## src/rtl/game_disp_pkg.sv

```systemverilog
// Shared definitions for the game display output path.
//   NUM_DIGITS    : number of multiplexed 7-segment digits
//   SEG_BLANK     : segment value with every segment dark (active-low)
//   AN_OFF        : anode value with every digit disabled (active-low)
//   digit_idx_t   : index of the digit currently being scanned
//   slot_phase_t  : phase within one digit slot (BLANK, then ACTIVE)
//   an_onehot_low : active-low anode pattern that selects a single digit
package game_disp_pkg;

    localparam int         NUM_DIGITS = 4;
    localparam logic [7:0] SEG_BLANK  = 8'hFF;
    localparam logic [3:0] AN_OFF     = 4'hF;

    typedef logic [1:0] digit_idx_t;

    typedef enum logic {
        PH_BLANK  = 1'b0,
        PH_ACTIVE = 1'b1
    } slot_phase_t;

    function automatic logic [3:0] an_onehot_low(input digit_idx_t d);
        return ~(4'b0001 << d);
    endfunction

endpackage

```

## src/rtl/seg_slot_timer.sv

```systemverilog
// Slot timing for the digit scanner.
// Each digit owns a slot of SLOT_CYCLES clocks. The first BLANK_CYCLES clocks of
// a slot are the BLANK phase (all anodes off, prevents ghosting of the previous
// digit's pattern); the remainder is the ACTIVE phase.
// Ports:
//   clk, reset   : clock, asynchronous active-high reset
//   digit        : digit owning the current slot (0..3)
//   active       : 1 during the ACTIVE phase of the slot
//   slot_start   : 1 during the first cycle of every slot
//   frame_start  : 1 during the first cycle of slot 0
module seg_slot_timer
    import game_disp_pkg::*;
#(
    parameter int SLOT_CYCLES  = 100000,
    parameter int BLANK_CYCLES = 1000
) (
    input  logic       clk,
    input  logic       reset,
    output digit_idx_t digit,
    output logic       active,
    output logic       slot_start,
    output logic       frame_start
);

    localparam int               CNT_W      = $clog2(SLOT_CYCLES);
    localparam logic [CNT_W-1:0] SLOT_LAST  = CNT_W'(SLOT_CYCLES - 1);
    localparam logic [CNT_W-1:0] BLANK_LAST = CNT_W'(BLANK_CYCLES - 1);

    logic [CNT_W-1:0] slot_cnt;
    logic             slot_end;
    slot_phase_t      phase;
    slot_phase_t      phase_nxt;

    assign slot_end = (slot_cnt == SLOT_LAST);

    always_ff @(posedge clk or posedge reset) begin
        if (reset) begin
            slot_cnt <= '0;
            digit    <= '0;
        end else if (slot_end) begin
            slot_cnt <= '0;
            digit    <= digit + 2'd1;
        end else begin
            slot_cnt <= slot_cnt + CNT_W'(1);
        end
    end

    always_ff @(posedge clk or posedge reset) begin
        if (reset) begin
            phase <= PH_BLANK;
        end else begin
            phase <= phase_nxt;
        end
    end

    // The phase register tracks (slot_cnt >= BLANK_CYCLES): it flips to ACTIVE
    // on the edge that moves slot_cnt to BLANK_CYCLES and back to BLANK on wrap.
    always_comb begin
        phase_nxt = phase;
        case (phase)
            PH_BLANK:  if (slot_cnt == BLANK_LAST) phase_nxt = PH_ACTIVE;
            PH_ACTIVE: if (slot_end)               phase_nxt = PH_BLANK;
            default:                               phase_nxt = PH_BLANK;
        endcase
    end

    assign active      = (phase == PH_ACTIVE);
    assign slot_start  = (slot_cnt == '0);
    assign frame_start = slot_start & (digit == 2'd0);

endmodule

```

## src/rtl/seg_scan_driver.sv

```systemverilog
// Time-multiplexed driver for a 4-digit 7-segment display.
// Scans seg0..seg3 onto the shared seg/an pins one digit per slot, with a blank
// gap at the start of each slot, per-digit blink and 16-level brightness PWM.
// Pattern, brightness and blink state are captured once per slot so changes on
// the inputs never tear a digit mid-slot.
// Ports:
//   Clk100M     : system clock
//   reset       : asynchronous active-high reset
//   seg0..seg3  : per-digit active-low patterns {dp,g..a}; seg0 is the rightmost
//   blink_mask  : bit d set makes digit d blink
//   blink_phase : 1 = blinking digits dark
//   brightness  : 0 = off .. 15 = full on
//   seg         : segment pins, active-low
//   an          : anode enables, active-low, an[d] drives digit d
//   frame_tick  : one-cycle pulse at the first cycle of slot 0 of each frame
module seg_scan_driver
    import game_disp_pkg::*;
#(
    parameter int SLOT_CYCLES  = 100000,
    parameter int BLANK_CYCLES = 1000
) (
    input  logic       Clk100M,
    input  logic       reset,
    input  logic [7:0] seg0,
    input  logic [7:0] seg1,
    input  logic [7:0] seg2,
    input  logic [7:0] seg3,
    input  logic [3:0] blink_mask,
    input  logic       blink_phase,
    input  logic [3:0] brightness,
    output logic [7:0] seg,
    output logic [3:0] an,
    output logic       frame_tick
);

    generate
        if (BLANK_CYCLES < 1 || BLANK_CYCLES >= SLOT_CYCLES) begin : g_param_check
            $error("seg_scan_driver: need 1 <= BLANK_CYCLES < SLOT_CYCLES");
        end
    endgenerate

    digit_idx_t digit;
    logic       active;
    logic       slot_start;
    logic       frame_start;

    logic [7:0] cur_pat;
    logic [7:0] hold_pat;
    logic [3:0] hold_bri;
    logic       hold_dark;
    logic [3:0] pwm_cnt;
    logic       lit;

    seg_slot_timer #(
        .SLOT_CYCLES (SLOT_CYCLES),
        .BLANK_CYCLES(BLANK_CYCLES)
    ) u_timer (
        .clk        (Clk100M),
        .reset      (reset),
        .digit      (digit),
        .active     (active),
        .slot_start (slot_start),
        .frame_start(frame_start)
    );

    always_comb begin
        cur_pat = SEG_BLANK;
        case (digit)
            2'd0:    cur_pat = seg0;
            2'd1:    cur_pat = seg1;
            2'd2:    cur_pat = seg2;
            2'd3:    cur_pat = seg3;
            default: cur_pat = SEG_BLANK;
        endcase
    end

    // Snapshot on the first cycle of the slot. That cycle is always BLANK, so
    // the hold registers being one cycle late there is never visible.
    always_ff @(posedge Clk100M or posedge reset) begin
        if (reset) begin
            hold_pat  <= SEG_BLANK;
            hold_bri  <= '0;
            hold_dark <= 1'b0;
            pwm_cnt   <= '0;
        end else if (slot_start) begin
            hold_pat  <= cur_pat;
            hold_bri  <= brightness;
            hold_dark <= blink_mask[digit] & blink_phase;
            pwm_cnt   <= '0;
        end else begin
            pwm_cnt   <= pwm_cnt + 4'd1;
        end
    end

    // Level 15 is special-cased so full brightness has no dark PWM cycle.
    assign lit = active & ~hold_dark & ((hold_bri == 4'hF) | (pwm_cnt < hold_bri));

    // Registered outputs: seg is forced blank whenever no anode is enabled.
    always_ff @(posedge Clk100M or posedge reset) begin
        if (reset) begin
            seg        <= SEG_BLANK;
            an         <= AN_OFF;
            frame_tick <= 1'b0;
        end else begin
            seg        <= lit ? hold_pat : SEG_BLANK;
            an         <= lit ? an_onehot_low(digit) : AN_OFF;
            frame_tick <= frame_start;
        end
    end

endmodule
```

## config.mk

```make
export PLATFORM = asap7
export DESIGN_NAME = seg_scan_driver
export DESIGN_NICKNAME = d
export VERILOG_FILES = /design/src/rtl/game_disp_pkg.sv /design/src/rtl/seg_slot_timer.sv /design/src/rtl/seg_scan_driver.sv
export SDC_FILE = /design/constraint.sdc
export NUM_CORES = 1
export LEC_CHECK = 0
export ABC_AREA = 1
export BUFFER_PORTS_ARGS = -buffer_cell BUFx2_ASAP7_75t_R
export CAP_MARGIN = 20
export CORE_ASPECT_RATIO = 1.5
export CORE_UTILIZATION = 55
export CORNER = WC
export CTS_BUF_LIST = BUFx16f_ASAP7_75t_R
export DETAILED_ROUTE_END_ITERATION = 8
export GPL_TIMING_DRIVEN = 1
export PLACE_DENSITY_LB_ADDON = 0.3
export SETUP_SLACK_MARGIN = 40.0
export SLEW_MARGIN = 20
export SYNTH_ARGS = -nofsm -noshare
export SYNTH_HDL_FRONTEND = slang
export SYNTH_HIERARCHICAL = 1
export SYNTH_MINIMUM_KEEP_SIZE = 0
export SYNTH_SLANG_ARGS = --single-unit
```

## constraint.sdc

```tcl
# times in ps, capacitances in fF
create_clock -name Clk100M -period 1090 [get_ports Clk100M]
set_clock_uncertainty 5 [all_clocks]
set_input_delay 54.5 -clock Clk100M [delete_from_list [all_inputs] [get_ports Clk100M]]
set_output_delay 54.5 -clock Clk100M [all_outputs]
set_load 2 [all_outputs]
```

### After elaboration in Yosys (flattened, before gate mapping)

Cells that the tools add are included.

* input bits: 43
* output and inout bits: 13
* register bits: 50

* equality and inequality tests: 6
* shifts and indexed selects: 1
* reduce and logical (&&, ||, !) cells: 2
* multiplexer cells: 10
* bitwise operators: 8
* $lt $le $gt $ge: 2
* add/sub/neg operators: 3

Operators by type and width (count)
* $pmux 8 s4: 1
* $add 17x1->17 const B: 1
* $eq 17x10->1 const B: 1
* $eq 17x17->1 const B: 1
* $logic_not 17->1: 1
* $mux 17: 1
* $mux 4: 2
* $mux 8: 1
* $add 4x1->4 const B: 1
* $and 1x1->1: 4
* $eq 2x2->1 const B: 2
* $eq 4x4->1 const B: 1
* $lt 4x4->1: 1
* $not 4->4: 1
* $shl 1x2->4 const A: 1
* $lt 2x3->1 const B: 1
* $mux 1: 3
* $add 2x1->2 const B: 1
* $bmux 1 s2: 1
* $eq 2x1->1 const B: 1
* $logic_not 2->1: 1
* $not 1->1: 2
* $pmux 1 s2: 1
* $or 1x1->1: 1

### Logic depth before layout (Yosys ltp)

Gate-level depths: netlist (run 1).

* depth after elaboration: 4
* gate-level depth with buffers: 10

### Cells and area by module

The synthesis (run 1) kept the hierarchy.

By module, submodules not included
* seg_scan_driver: area an instance 26.419 um^2, sequential area each 11.372 um^2, cells an instance 172, times used 1
* seg_slot_timer: area an instance 22.891 um^2, sequential area each 7.582 um^2, cells an instance 170, times used 1

### Least setup slack after synthesis (run 1)

No wires, ideal clock.

* path type: register to register
* start: reg u_timer.slot_cnt[8]
* end: reg hold_pat[4]
* data required time: 1049.2 ps
* period minus slack after synthesis: 423.8 ps
* data arrival time: 383.1 ps
* cell stages (with the launch flop): 11
* buffers on the path: 2
* slack: 666.2 ps
* library setup time: 35.8 ps
* cells stage by stage: DFFASRHQNx1 > BUFx3 > INVx1 > OR3x1 > NOR2x1 > NAND3x1 > INVx1 > BUFx2 > OA21x2 > OAI21x1 > NAND2x1

* cells in the longest elaborated chain, start to end: 1

Ends and longest elaborated chain
* from (decl): line seg_slot_timer.sv:29 `logic [CNT_W-1:0] slot_cnt;`
* from (signal assigned): line seg_slot_timer.sv:44 `slot_cnt <= slot_cnt + CNT_W'(1);`
* $logic_not 17->1: line seg_slot_timer.sv:68 `assign slot_start = (slot_cnt == '0);`
* named net slot_start: line seg_scan_driver.sv:44 `logic slot_start;`
* to (signal assigned): line seg_scan_driver.sv:86 `hold_pat <= cur_pat;`
* to (decl): line seg_scan_driver.sv:48 `logic [7:0] hold_pat;`

The timed path passes the listed nets, and every way through them passes these cells.
A chain may end at the register's enable or synchronous reset.

### Worst setup path in the final report (run 1)

* start: reg u_timer.slot_cnt[8]
* end: reg hold_pat[5]

Same word-level chain as after synthesis.

==> impl_metrics.ini, run 1 <==
[floorplan]
core_area_um2 = 87.0
fp.dieH_um = 13.6
die_w_um = 9.73
start_util_pct = 56.7
rows = 42
die_area_um2 = 132
io_pins = 56

[placed_design]
gp_congestion = 0.553
post-place-cells = 518
hpwl_um = 709
pre_cts_slack_ps = 512
portBuffers = 55

[sta]
setup_viol = 0
hold_viol = 0
holdWs_ps = 12.9
min_period_ps = 578
maxSlewViolCount = 0
relSlewSlack_pct = 30.7
worst_pin_slew_ps = 222
finalCritPeriodShare_pct = 53.1
setup-tns-final_ps = 0
rsz0062_at_grt = no
fmax_mhz = 1730
setup_ws_ps = 512

[final_layout]
diodes = 0
nets = 484
drive_above_1_share_pct = 32.8
nFillCells = 449
syn_to_final_growth_pct = 18.1
final_cells = 526
fin_util_pct = 67.0

[clock_network]
insertion_delay_ps = 57
cts-resized-gates = 0
hold_buffers = 0
clkSlewWorstSetupHoldPaths_ps = 18
postCtsSetupBuffers = 0
clockRootBuffer = BUFx16f
cts.sinks = 50
cts.path.max_buffers = 2
cts_buffers = 5
htree_num_levels = 2
cts_tree = done

[logic_synthesis]
yosysTopAreaCellShare_pct = 38.4
synthArstFlopShare_pct = 100
synth_area_leaders = DFFASRHQNx1 38%, NAND2x1 6.9%, NOR2x1 6.7%
syn_area_per_cell_um2 = 0.144
synth-seq-cells = 50
synth.largest_area_cell = DFFASRHQNx1
ys_seq_area_share_pct = 38.4
dominantRegCellSynth = DFFASRHQNx1
yosysUniqueCellTypes = 35
synth_cells = 342
synth_commonest_cells = 50 x DFFASRHQNx1, 43 x INVx1, 39 x NAND2x1
yosysWarnings = 33
syn_area_um2 = 49.3
synth_most_common_cell = DFFASRHQNx1

[routing]
drc_errors = 0
num_vias = 3009
antenna_left = 0
wl_um = 853
highest_layer = M5
wl_m2_um = 259
wl_m4_um = 52
dr.pass1.iters = 3
avgViaCountPerCell = 5.72
m3_length_um = 508
drtIter0Drc = 27
post_drt_wl_per_cell_um = 1.62

[critical_path]
path_delay_family = buffers and inverters
cp_max_fo = 22
slowest_stage = DFFASRHQNx1
slowest_delay_ps = 127
cp_common_cell = INVx1
endpoint_kind = register
worstRegToRegCells = 9
cp_data_required_time_ps = 1108
crit_buf_inv = 4
critPathArrivalTime_ps = 597
cp_cell_sequence = INVx1 -> OR3x1 -> NOR2x1 -> NAND3x1 -> INVx1 -> BUFx2 -> INVx1 -> AND2x2 -> AOI21x1
cp_num_cells = 9
start_kind = register
crit_type = register to register

[pwr]
power.share.clock_pct = 52.5
swShare_pct = 25.5
p_seq_share_pct = 39.1
power_density_nw_per_um2 = 1380
p_int_uw = 59.2
p_switching_uw = 20.5
irDropWorstVdd_v = 0.000860
combPwrFrac_pct = 8.4
p_leak_nw = 597

[global_routing]
grt_pass1_wl_um = 1450
grt_max_degree = 23
grt_usage_pct = 8.58
grt_pass1_vias = 3091
grt-ovfl-total = 0

[job]
drv_cap = 0

[min_path]
worst_hold_path_type = primary input to asynchronous set/reset pin

[status]
status = completed
flip-flops by register name, indices dropped and copies added, names as in the netlist, 2 cells and up:
| signal | cells |
|---|---|
| hold_bri | 4 |
| pwm_cnt | 4 |
| hold_pat | 8 |
| seg | 8 |
| an | 4 |
| u_timer/digit | 2 |
| u_timer/slot_cnt | 17 |
area by class of cell:
type / instances / area (um^2) / share of cell area [%]
multi-input cells: 225 / 26.1 / 44.9
flip-flops and latches: 50 / 19.0 / 32.6
repair buffers: 59 / 4.30 / 7.39
well taps: 84 / 2.45 / 4.21
inverters: 50 / 2.33 / 4.01
tie cells: 50 / 2.19 / 3.76
clock buffers: 5 / 1.60 / 2.75
clock inverters: 3 / 0.248 / 0.426
worst register-to-register path: stages, from the launching register on:
cell and delay [ps]:
DFFASRHQNx1 127, INVx1 49, OR3x1 55, NOR2x1 23
NAND3x1 22, INVx1 16, BUFx2 84, INVx1 89
AND2x2 57, AOI21x1 19
metal layers:
metal	GRT usage, %	vias up
M7	0	-
M6	0	0
M2	15.4	1636
M4	1.54	32
M3	21.1	142
M5	3.05	0
M1	-	1199
kinds of logic after synthesis:
family	share of synthesized area, %
and+or+nand+nor	37.0
AOI/OAI and AO/OA	12.4
buffers and inverters	8.37
DFF	38.4
other	0.177
xor gates and xnor gates	3.61
layout by cell type (no fill, tap or decap), drive strengths merged:
cell type | synthesis | final
BUF | 15 | 64
AND3 | 12 | 12
AOI211 | 3 | 3
NOR2 | 50 | 50
AO21 | 9 | 9
AND2 | 19 | 19
INV | 50 | 53
OAI22 | 4 | 4
AND4 | 2 | 2
OAI21 | 17 | 17
OA21 | 7 | 7
OR3 | 5 | 5
OR2 | 7 | 7
XNOR2 | 2 | 2
XOR2 | 9 | 9
NOR3 | 2 | 2
DFFASRHQN | 50 | 50
TIEHI | 2 | 50
NAND2 | 44 | 44
NAND3 | 20 | 20
AOI21 | 12 | 12
AOI22 | 1 | 1
power groups by stage:
stage | Sequential, mW | Clock, mW | Combinational (mW)
floorplan | 0.0319 | 0 | 0.00421
global placement | 0.0319 | 0 | 0.00662
detailed placement | 0.0319 | 0 | 0.00667
CTS | 0.0314 | 0.0429 | 0.00669
global route | 0.0314 | 0.0443 | 0.00715
finish | 0.0314 | 0.0421 | 0.00672
metrics by stage:
step,power (mW),cell area (um^2)
floorplan,0.0361,51.4
global placement,0.0385,56.4
detailed placement,0.0386,56.4
CTS,0.0809,58.2
global route,0.0828,58.2
finish,0.0802,58.2
final timing paths:
path	start	endpoint	slack [ps]
worst max-delay path	u_timer/slot_cnt[8]$_DFF_PP0_	hold_pat[5]$_DFFE_PP1P_	512
worst min-delay path	reset	hold_bri[3]$_DFFE_PP0P_	13
worst max register to register	u_timer/slot_cnt[8]$_DFF_PP0_	hold_pat[5]$_DFFE_PP1P_	512
worst min register to register	hold_pat[7]$_DFFE_PP1P_	seg[7]$_DFF_PP1_	82
max in group asynchronous	reset	an[1]$_DFF_PP1_	876
min in group Clk100M	brightness[0]	hold_bri[0]$_DFFE_PP0P_	22
(Power assumes the default switching activity.)
==> inputs of run 2 (changes only) <==
--- a/config.mk
+++ b/config.mk
@@ -9,7 +9,7 @@
 export BUFFER_PORTS_ARGS = -buffer_cell BUFx2_ASAP7_75t_R
 export CAP_MARGIN = 20
 export CORE_ASPECT_RATIO = 1.5
-export CORE_UTILIZATION = 55
+export CORE_UTILIZATION = 53
 export CORNER = WC
 export CTS_BUF_LIST = BUFx16f_ASAP7_75t_R
 export DETAILED_ROUTE_END_ITERATION = 8
==> constraint.sdc (replaced) <==
# times in ps, capacitances in fF
create_clock -name Clk100M -period 520 [get_ports Clk100M]
set_clock_uncertainty 5 [all_clocks]
set_input_delay 26 -clock Clk100M [delete_from_list [all_inputs] [get_ports Clk100M]]
set_output_delay 26 -clock Clk100M [all_outputs]
set_load 2 [all_outputs]
==> run 2 against run 1 <==
Final cell count up 3.2%. Clock power increased by 120%. Power grew 110%. Sequential power up 110%. Setup slack worse by 450 ps. Critical path depth stayed put. Largest cell class unchanged. Highest routed layer unchanged.
==> impl_metrics.ini, run 2 (synthesized netlist as in run 1, its figures left out) <==
[status]
status = completed

[sta]
setup-tns-final_ps = 0
hold_viol = 0
worst_pin_slew_ps = 210
setup_viol = 0
relSlewSlack_pct = 34.5
maxSlewViolCount = 0
finalCritPeriodShare_pct = 88.2
fmax_mhz = 2180
min_period_ps = 459
holdWs_ps = 2.88
rsz0062_at_grt = no

[floorplan]
rows = 43
fp.dieH_um = 13.8
core_area_um2 = 90.9
die_w_um = 9.88
io_pins = 56
die_area_um2 = 136
start_util_pct = 54.2

[final_layout]
nFillCells = 501
regMostFlops = u_timer/slot_cnt
final_common_cell = BUFx2
layout_common_cells = 72 x BUFx2, 50 x DFFASRHQNx1, 50 x TIEHIx1, 41 x INVx1, 39 x NAND2x1
diodes = 0
seq_area_um2 = 19.0
drive_above_1_share_pct = 35.2
syn_to_final_growth_pct = 21.0
multiInputGateArea_um2 = 26.1
largest_reg_flops = 17
reg.largest.list = u_timer/slot_cnt (17), hold_pat (8), seg (8)
nets = 499

[routing]
antenna_left = 0
num_vias = 3090
drc_errors = 0
avgViaCountPerCell = 5.69
wl_um = 863
drtIter0Drc = 38
dr.pass1.iters = 3
post_drt_wl_per_cell_um = 1.59

[pwr]
p_leak_nw = 620
irDropWorstVdd_v = 0.00199
power_density_nw_per_um2 = 2870

[global_routing]
grt-ovfl-total = 0
grt_pass1_wl_um = 1450
grt_usage_pct = 8.20
grt_max_degree = 25
grt_pass1_vias = 3140

[critical_path]
start_kind = register
critPathArrivalTime_ps = 479
endpoint_kind = register
cp_data_required_time_ps = 540
r2r-start = u_timer/slot_cnt[9]$_DFF_PP0_
worstRegToRegCells = 9
cp_max_fo = 21
crit_type = register to register
setup.worst_path.start = u_timer/slot_cnt[9]$_DFF_PP0_

[min_path]
worst_hold_path_type = primary input to register
hold_start = seg0[0]
min_path_cells = 3

[clock_network]
clkSlewWorstSetupHoldPaths_ps = 18
cts_tree = done
cts_buffers = 5
htree_num_levels = 2
cts-resized-gates = 0
cts.path.max_buffers = 2
clockRootBuffer = BUFx16f
cts.sinks = 50
insertion_delay_ps = 57

[placed_design]
hpwl_um = 719
gp_congestion = 0.544
portBuffers = 55

[job]
drv_cap = 0
## run 2: where the power goes
part	switching [mW]	leakage, nW	internal (mW)
Clock	0.0363	40.1	0.0546
Combinational	0.00767	461	0.00630
Sequential	0.00143	118	0.0641
Total	0.0454	620	0.125
## run 2: routing by layer
metal / global-route usage, % / wire length [um]
M6: 0 / 0
M7: 0 / 0
M4: 1.84 / 46
M2: 14.5 / 273
M5: 3.45 / 42
M3: 19.6 / 500
## run 2: metrics by stage
step	worst slack (ps)	instance area [um^2]	util (%)	power, mW	std cells
4_1_cts	64.9	59.7	65.6	0.172	543
3_3_place_gp	71.5	57.0	62.7	0.0802	527
2_1_floorplan	96.2	51.4	-	0.0750	390
3_5_place_dp	66.8	57.0	62.7	0.0803	527
5_1_grt	47.3	59.7	65.6	0.176	543
6_report	61.3	59.7	65.6	0.171	543
## run 2: what timing repair did
item | 4_1_cts | 5_1_grt
hold buffers | 8 | 0
hold endpoints to repair | 8 | 0
setup buffers | 0 | 0
## run 2: path summary, 6_finish.rpt
path / end / slack [ps]
worst max-delay path: hold_pat[6]$_DFFE_PP1P_ / 61
worst min-delay path: hold_pat[0]$_DFFE_PP1P_ / 3
worst max register to register: hold_pat[6]$_DFFE_PP1P_ / 61
worst min register to register: u_timer/slot_cnt[0]$_DFF_PP0_ / 82
max in group asynchronous: hold_bri[2]$_DFFE_PP0P_ / 358
min in group asynchronous: u_timer/slot_cnt[4]$_DFF_PP0_ / 4
## run 2: critical path, cell delays in order, from the launching register on
cell	delay (ps)
DFFASRHQNx1	114
INVx1	36
OR3x1	52
NOR2x1	23
NAND3x1	22
INVx1	21
BUFx3	63
OA21x2	50
OAI21x1	18
NAND2x1	17
## run 2: layout make-up
type / instances / area share [%]
Clock inverter: 3 / 0.831
Tie cell: 50 / 3.67
Multi-Input combinational cell: 225 / 43.8
Tap cell: 86 / 4.20
Timing Repair Buffer: 74 / 9.09
Sequential cell: 50 / 31.8
Inverter: 50 / 3.93
Clock buffer: 5 / 2.69
==> inputs of run 3 (changes only) <==
--- a/config.mk
+++ b/config.mk
@@ -9,11 +9,12 @@
 export BUFFER_PORTS_ARGS = -buffer_cell BUFx2_ASAP7_75t_R
 export CAP_MARGIN = 20
 export CORE_ASPECT_RATIO = 1.5
-export CORE_UTILIZATION = 53
+export CORE_UTILIZATION = 54
 export CORNER = WC
-export CTS_BUF_LIST = BUFx16f_ASAP7_75t_R
+export CTS_BUF_LIST = BUFx4_ASAP7_75t_R
 export DETAILED_ROUTE_END_ITERATION = 8
 export GPL_TIMING_DRIVEN = 1
+export HOLD_SLACK_MARGIN = 2.0
 export PLACE_DENSITY_LB_ADDON = 0.3
 export SETUP_SLACK_MARGIN = 40.0
 export SLEW_MARGIN = 20
==> constraint.sdc (replaced) <==
# times in ps, capacitances in fF
create_clock -name Clk100M -period 520 [get_ports Clk100M]
set_clock_uncertainty 5 [all_clocks]
set_input_delay 52 -clock Clk100M [delete_from_list [all_inputs] [get_ports Clk100M]]
set_output_delay 52 -clock Clk100M [all_outputs]
set_load 2 [all_outputs]
==> run 3 against run 2 <==
Non-clock buffer count increased by 13. Largest power group is now sequential cells. Critical endpoint is now hold_pat[5]$_DFFE_PP1P_. Final cell count grew 2.4%. Power down 26%. Register-to-register slack got worse by 2 ps. Core utilization grew 0.28 points. Maximum frequency down 0.41%. Setup slack worse by 1.9 ps. Global-route usage increased by 0.21 points. Sequential power is 1% lower.
==> impl_metrics.ini, run 3 (synthesized netlist as in run 1, its figures left out) <==
[floorplan]
start_util_pct = 54.6
core_area_um2 = 90.3
io_pins = 56
rows = 43
die_w_um = 9.80
fp.dieH_um = 13.7
die_area_um2 = 134

[clock_network]
insertion_delay_ps = 86
cts.sinks = 50
htree_num_levels = 2
cts_buffers = 5
cts_tree = done
clkSlewWorstSetupHoldPaths_ps = 47
cts.path.max_buffers = 2
clockRootBuffer = BUFx4

[sta]
hold_viol = 0
relSlewSlack_pct = 45.0
setup_ws_ps = 59.5
worst_pin_slew_ps = 176
fmax_mhz = 2170
finalCritPeriodShare_pct = 88.6
min_period_ps = 461
holdWs_ps = 7.35
setup_viol = 0
maxSlewViolCount = 0
rsz0062_at_grt = no
setup-tns-final_ps = 0

[routing]
num_vias = 3168
antenna_left = 0
m3_length_um = 523
wl_m4_um = 48
drtIter0Drc = 43
post_drt_wl_per_cell_um = 1.60
wl_m2_um = 287
avgViaCountPerCell = 5.70
dr.pass1.iters = 3
wl_um = 891
drc_errors = 0

[pwr]
p_leak_nw = 612
power.total_uw = 127
power_density_nw_per_um2 = 2140
swShare_pct = 31.3
irDropWorstVdd_v = 0.00113
p_seq_share_pct = 50.9
power.share.clock_pct = 36.5
combPwrFrac_pct = 12.5
p_int_uw = 86.7
p_switching_uw = 39.9

[status]
status = completed

[final_layout]
fin_util_pct = 65.9
drive_above_1_share_pct = 36.8
reg.largest.list = u_timer/slot_cnt (17), hold_pat (8), seg (8)
final_common_cell = BUFx2
layout_common_cells = 84 x BUFx2, 50 x DFFASRHQNx1, 50 x TIEHIx1, 42 x INVx1, 39 x NAND2x1
nets = 512
regMostFlops = u_timer/slot_cnt
largest_reg_flops = 17
syn_to_final_growth_pct = 20.7
diodes = 0

[critical_path]
cp_common_cell = INVx1
slowest_stage = DFFASRHQNx1
path_delay_family = simple AND/OR/NAND/NOR gates
crit_type = register to register
slowest_delay_ps = 122
crit_buf_inv = 4
cp_cell_sequence = INVx1 -> OR3x1 -> NOR2x1 -> NAND3x1 -> INVx1 -> INVx1 -> AND2x2 -> AOI21x1 -> BUFx2
start_kind = register
cp_max_fo = 9
critPathArrivalTime_ps = 514
cp_data_required_time_ps = 573
endpoint_kind = register

[global_routing]
grt_busiest_layer = M3
grt_use_m3_pct = 19.5
grt_use_m4_pct = 1.92
use_m2_pct = 16.1
grt_pass1_wl_um = 1460
grt-ovfl-total = 0
grt_usage_pct = 8.41
grt_max_degree = 31
grt_pass1_vias = 3082

[placed_design]
pre_cts_slack_ps = 80.9
hpwl_um = 725
gp_congestion = 0.543
portBuffers = 55

[job]
drv_cap = 0

[min_path]
worst_hold_path_type = primary input to register
==> run 3: cell count changes in the layout (fill, tap and decap cells not counted), sizes merged <==
cell	change
CKINVDC	-1
BUF	+13
INV	+1
==> run 3: per-stage QoR <==
step | cells | cell area (um^2)
after detailed placement | 528 | 57.0
after global routing | 556 | 59.5
after floorplan | 390 | 51.4
final | 556 | 59.5
after CTS | 549 | 58.7
after global placement | 528 | 57.0
==> run 3: what timing repair did <==
action,4_1_cts,5_1_grt
hold buffers,13,2
resized for setup,0,0
setup buffers,0,3
hold endpoints to repair,10,5
endpoints found under the setup margin,0,3
==> run 3: final cells by class <==
cell class                 instances  area (um^2)
fill                             484         30.8
multi-input combinational        225         26.1
sequential                        50         19.0
timing repair buffer              87         6.62
tap                               86         2.51
inverter                          50         2.33
tie                               50         2.19
clock buffer                       5        0.510
clock inverter                     3        0.248
==> run 3: worst min-delay path: stages <==
cell and delay [ps]:
BUFx2 24, OA21x2 36, OAI21x1 10, NAND2x1 9
==> run 3: worst paths after layout <==
| check | start | to | slack (ps) | cells after the start |
|---|---|---|---|---|
| max | u_timer/slot_cnt[9]$_DFF_PP0_ | hold_pat[5]$_DFFE_PP1P_ | 59 | 9 |
| min | seg0[6] | hold_pat[6]$_DFFE_PP1P_ | 7 | 4 |
| max reg2reg | u_timer/slot_cnt[9]$_DFF_PP0_ | hold_pat[5]$_DFFE_PP1P_ | 59 | 9 |
| min reg2reg | hold_pat[7]$_DFFE_PP1P_ | seg[7]$_DFF_PP1_ | 82 | 1 |
| max in group asynchronous | reset | seg[6]$_DFF_PP1_ | 351 | 6 |
| min in group asynchronous | reset | seg[1]$_DFF_PP1_ | 21 | 4 |
==> run 3: per-layer routing <==
layer	vias up	share of wire, %
M1	1254	-
M2	1759	32
M3	126	59
M4	29	5.4
M5	0	3.6
M6	0	0
M7	-	0
==> run 3: power by group through the flow <==
stage	Combinational [mW]	Sequential (mW)	Clock, mW
floorplan	0.00835	0.0667	0
global placement	0.0135	0.0668	0
detailed placement	0.0136	0.0669	0
CTS	0.0149	0.0648	0.0470
global route	0.0168	0.0649	0.0495
finish	0.0160	0.0648	0.0465
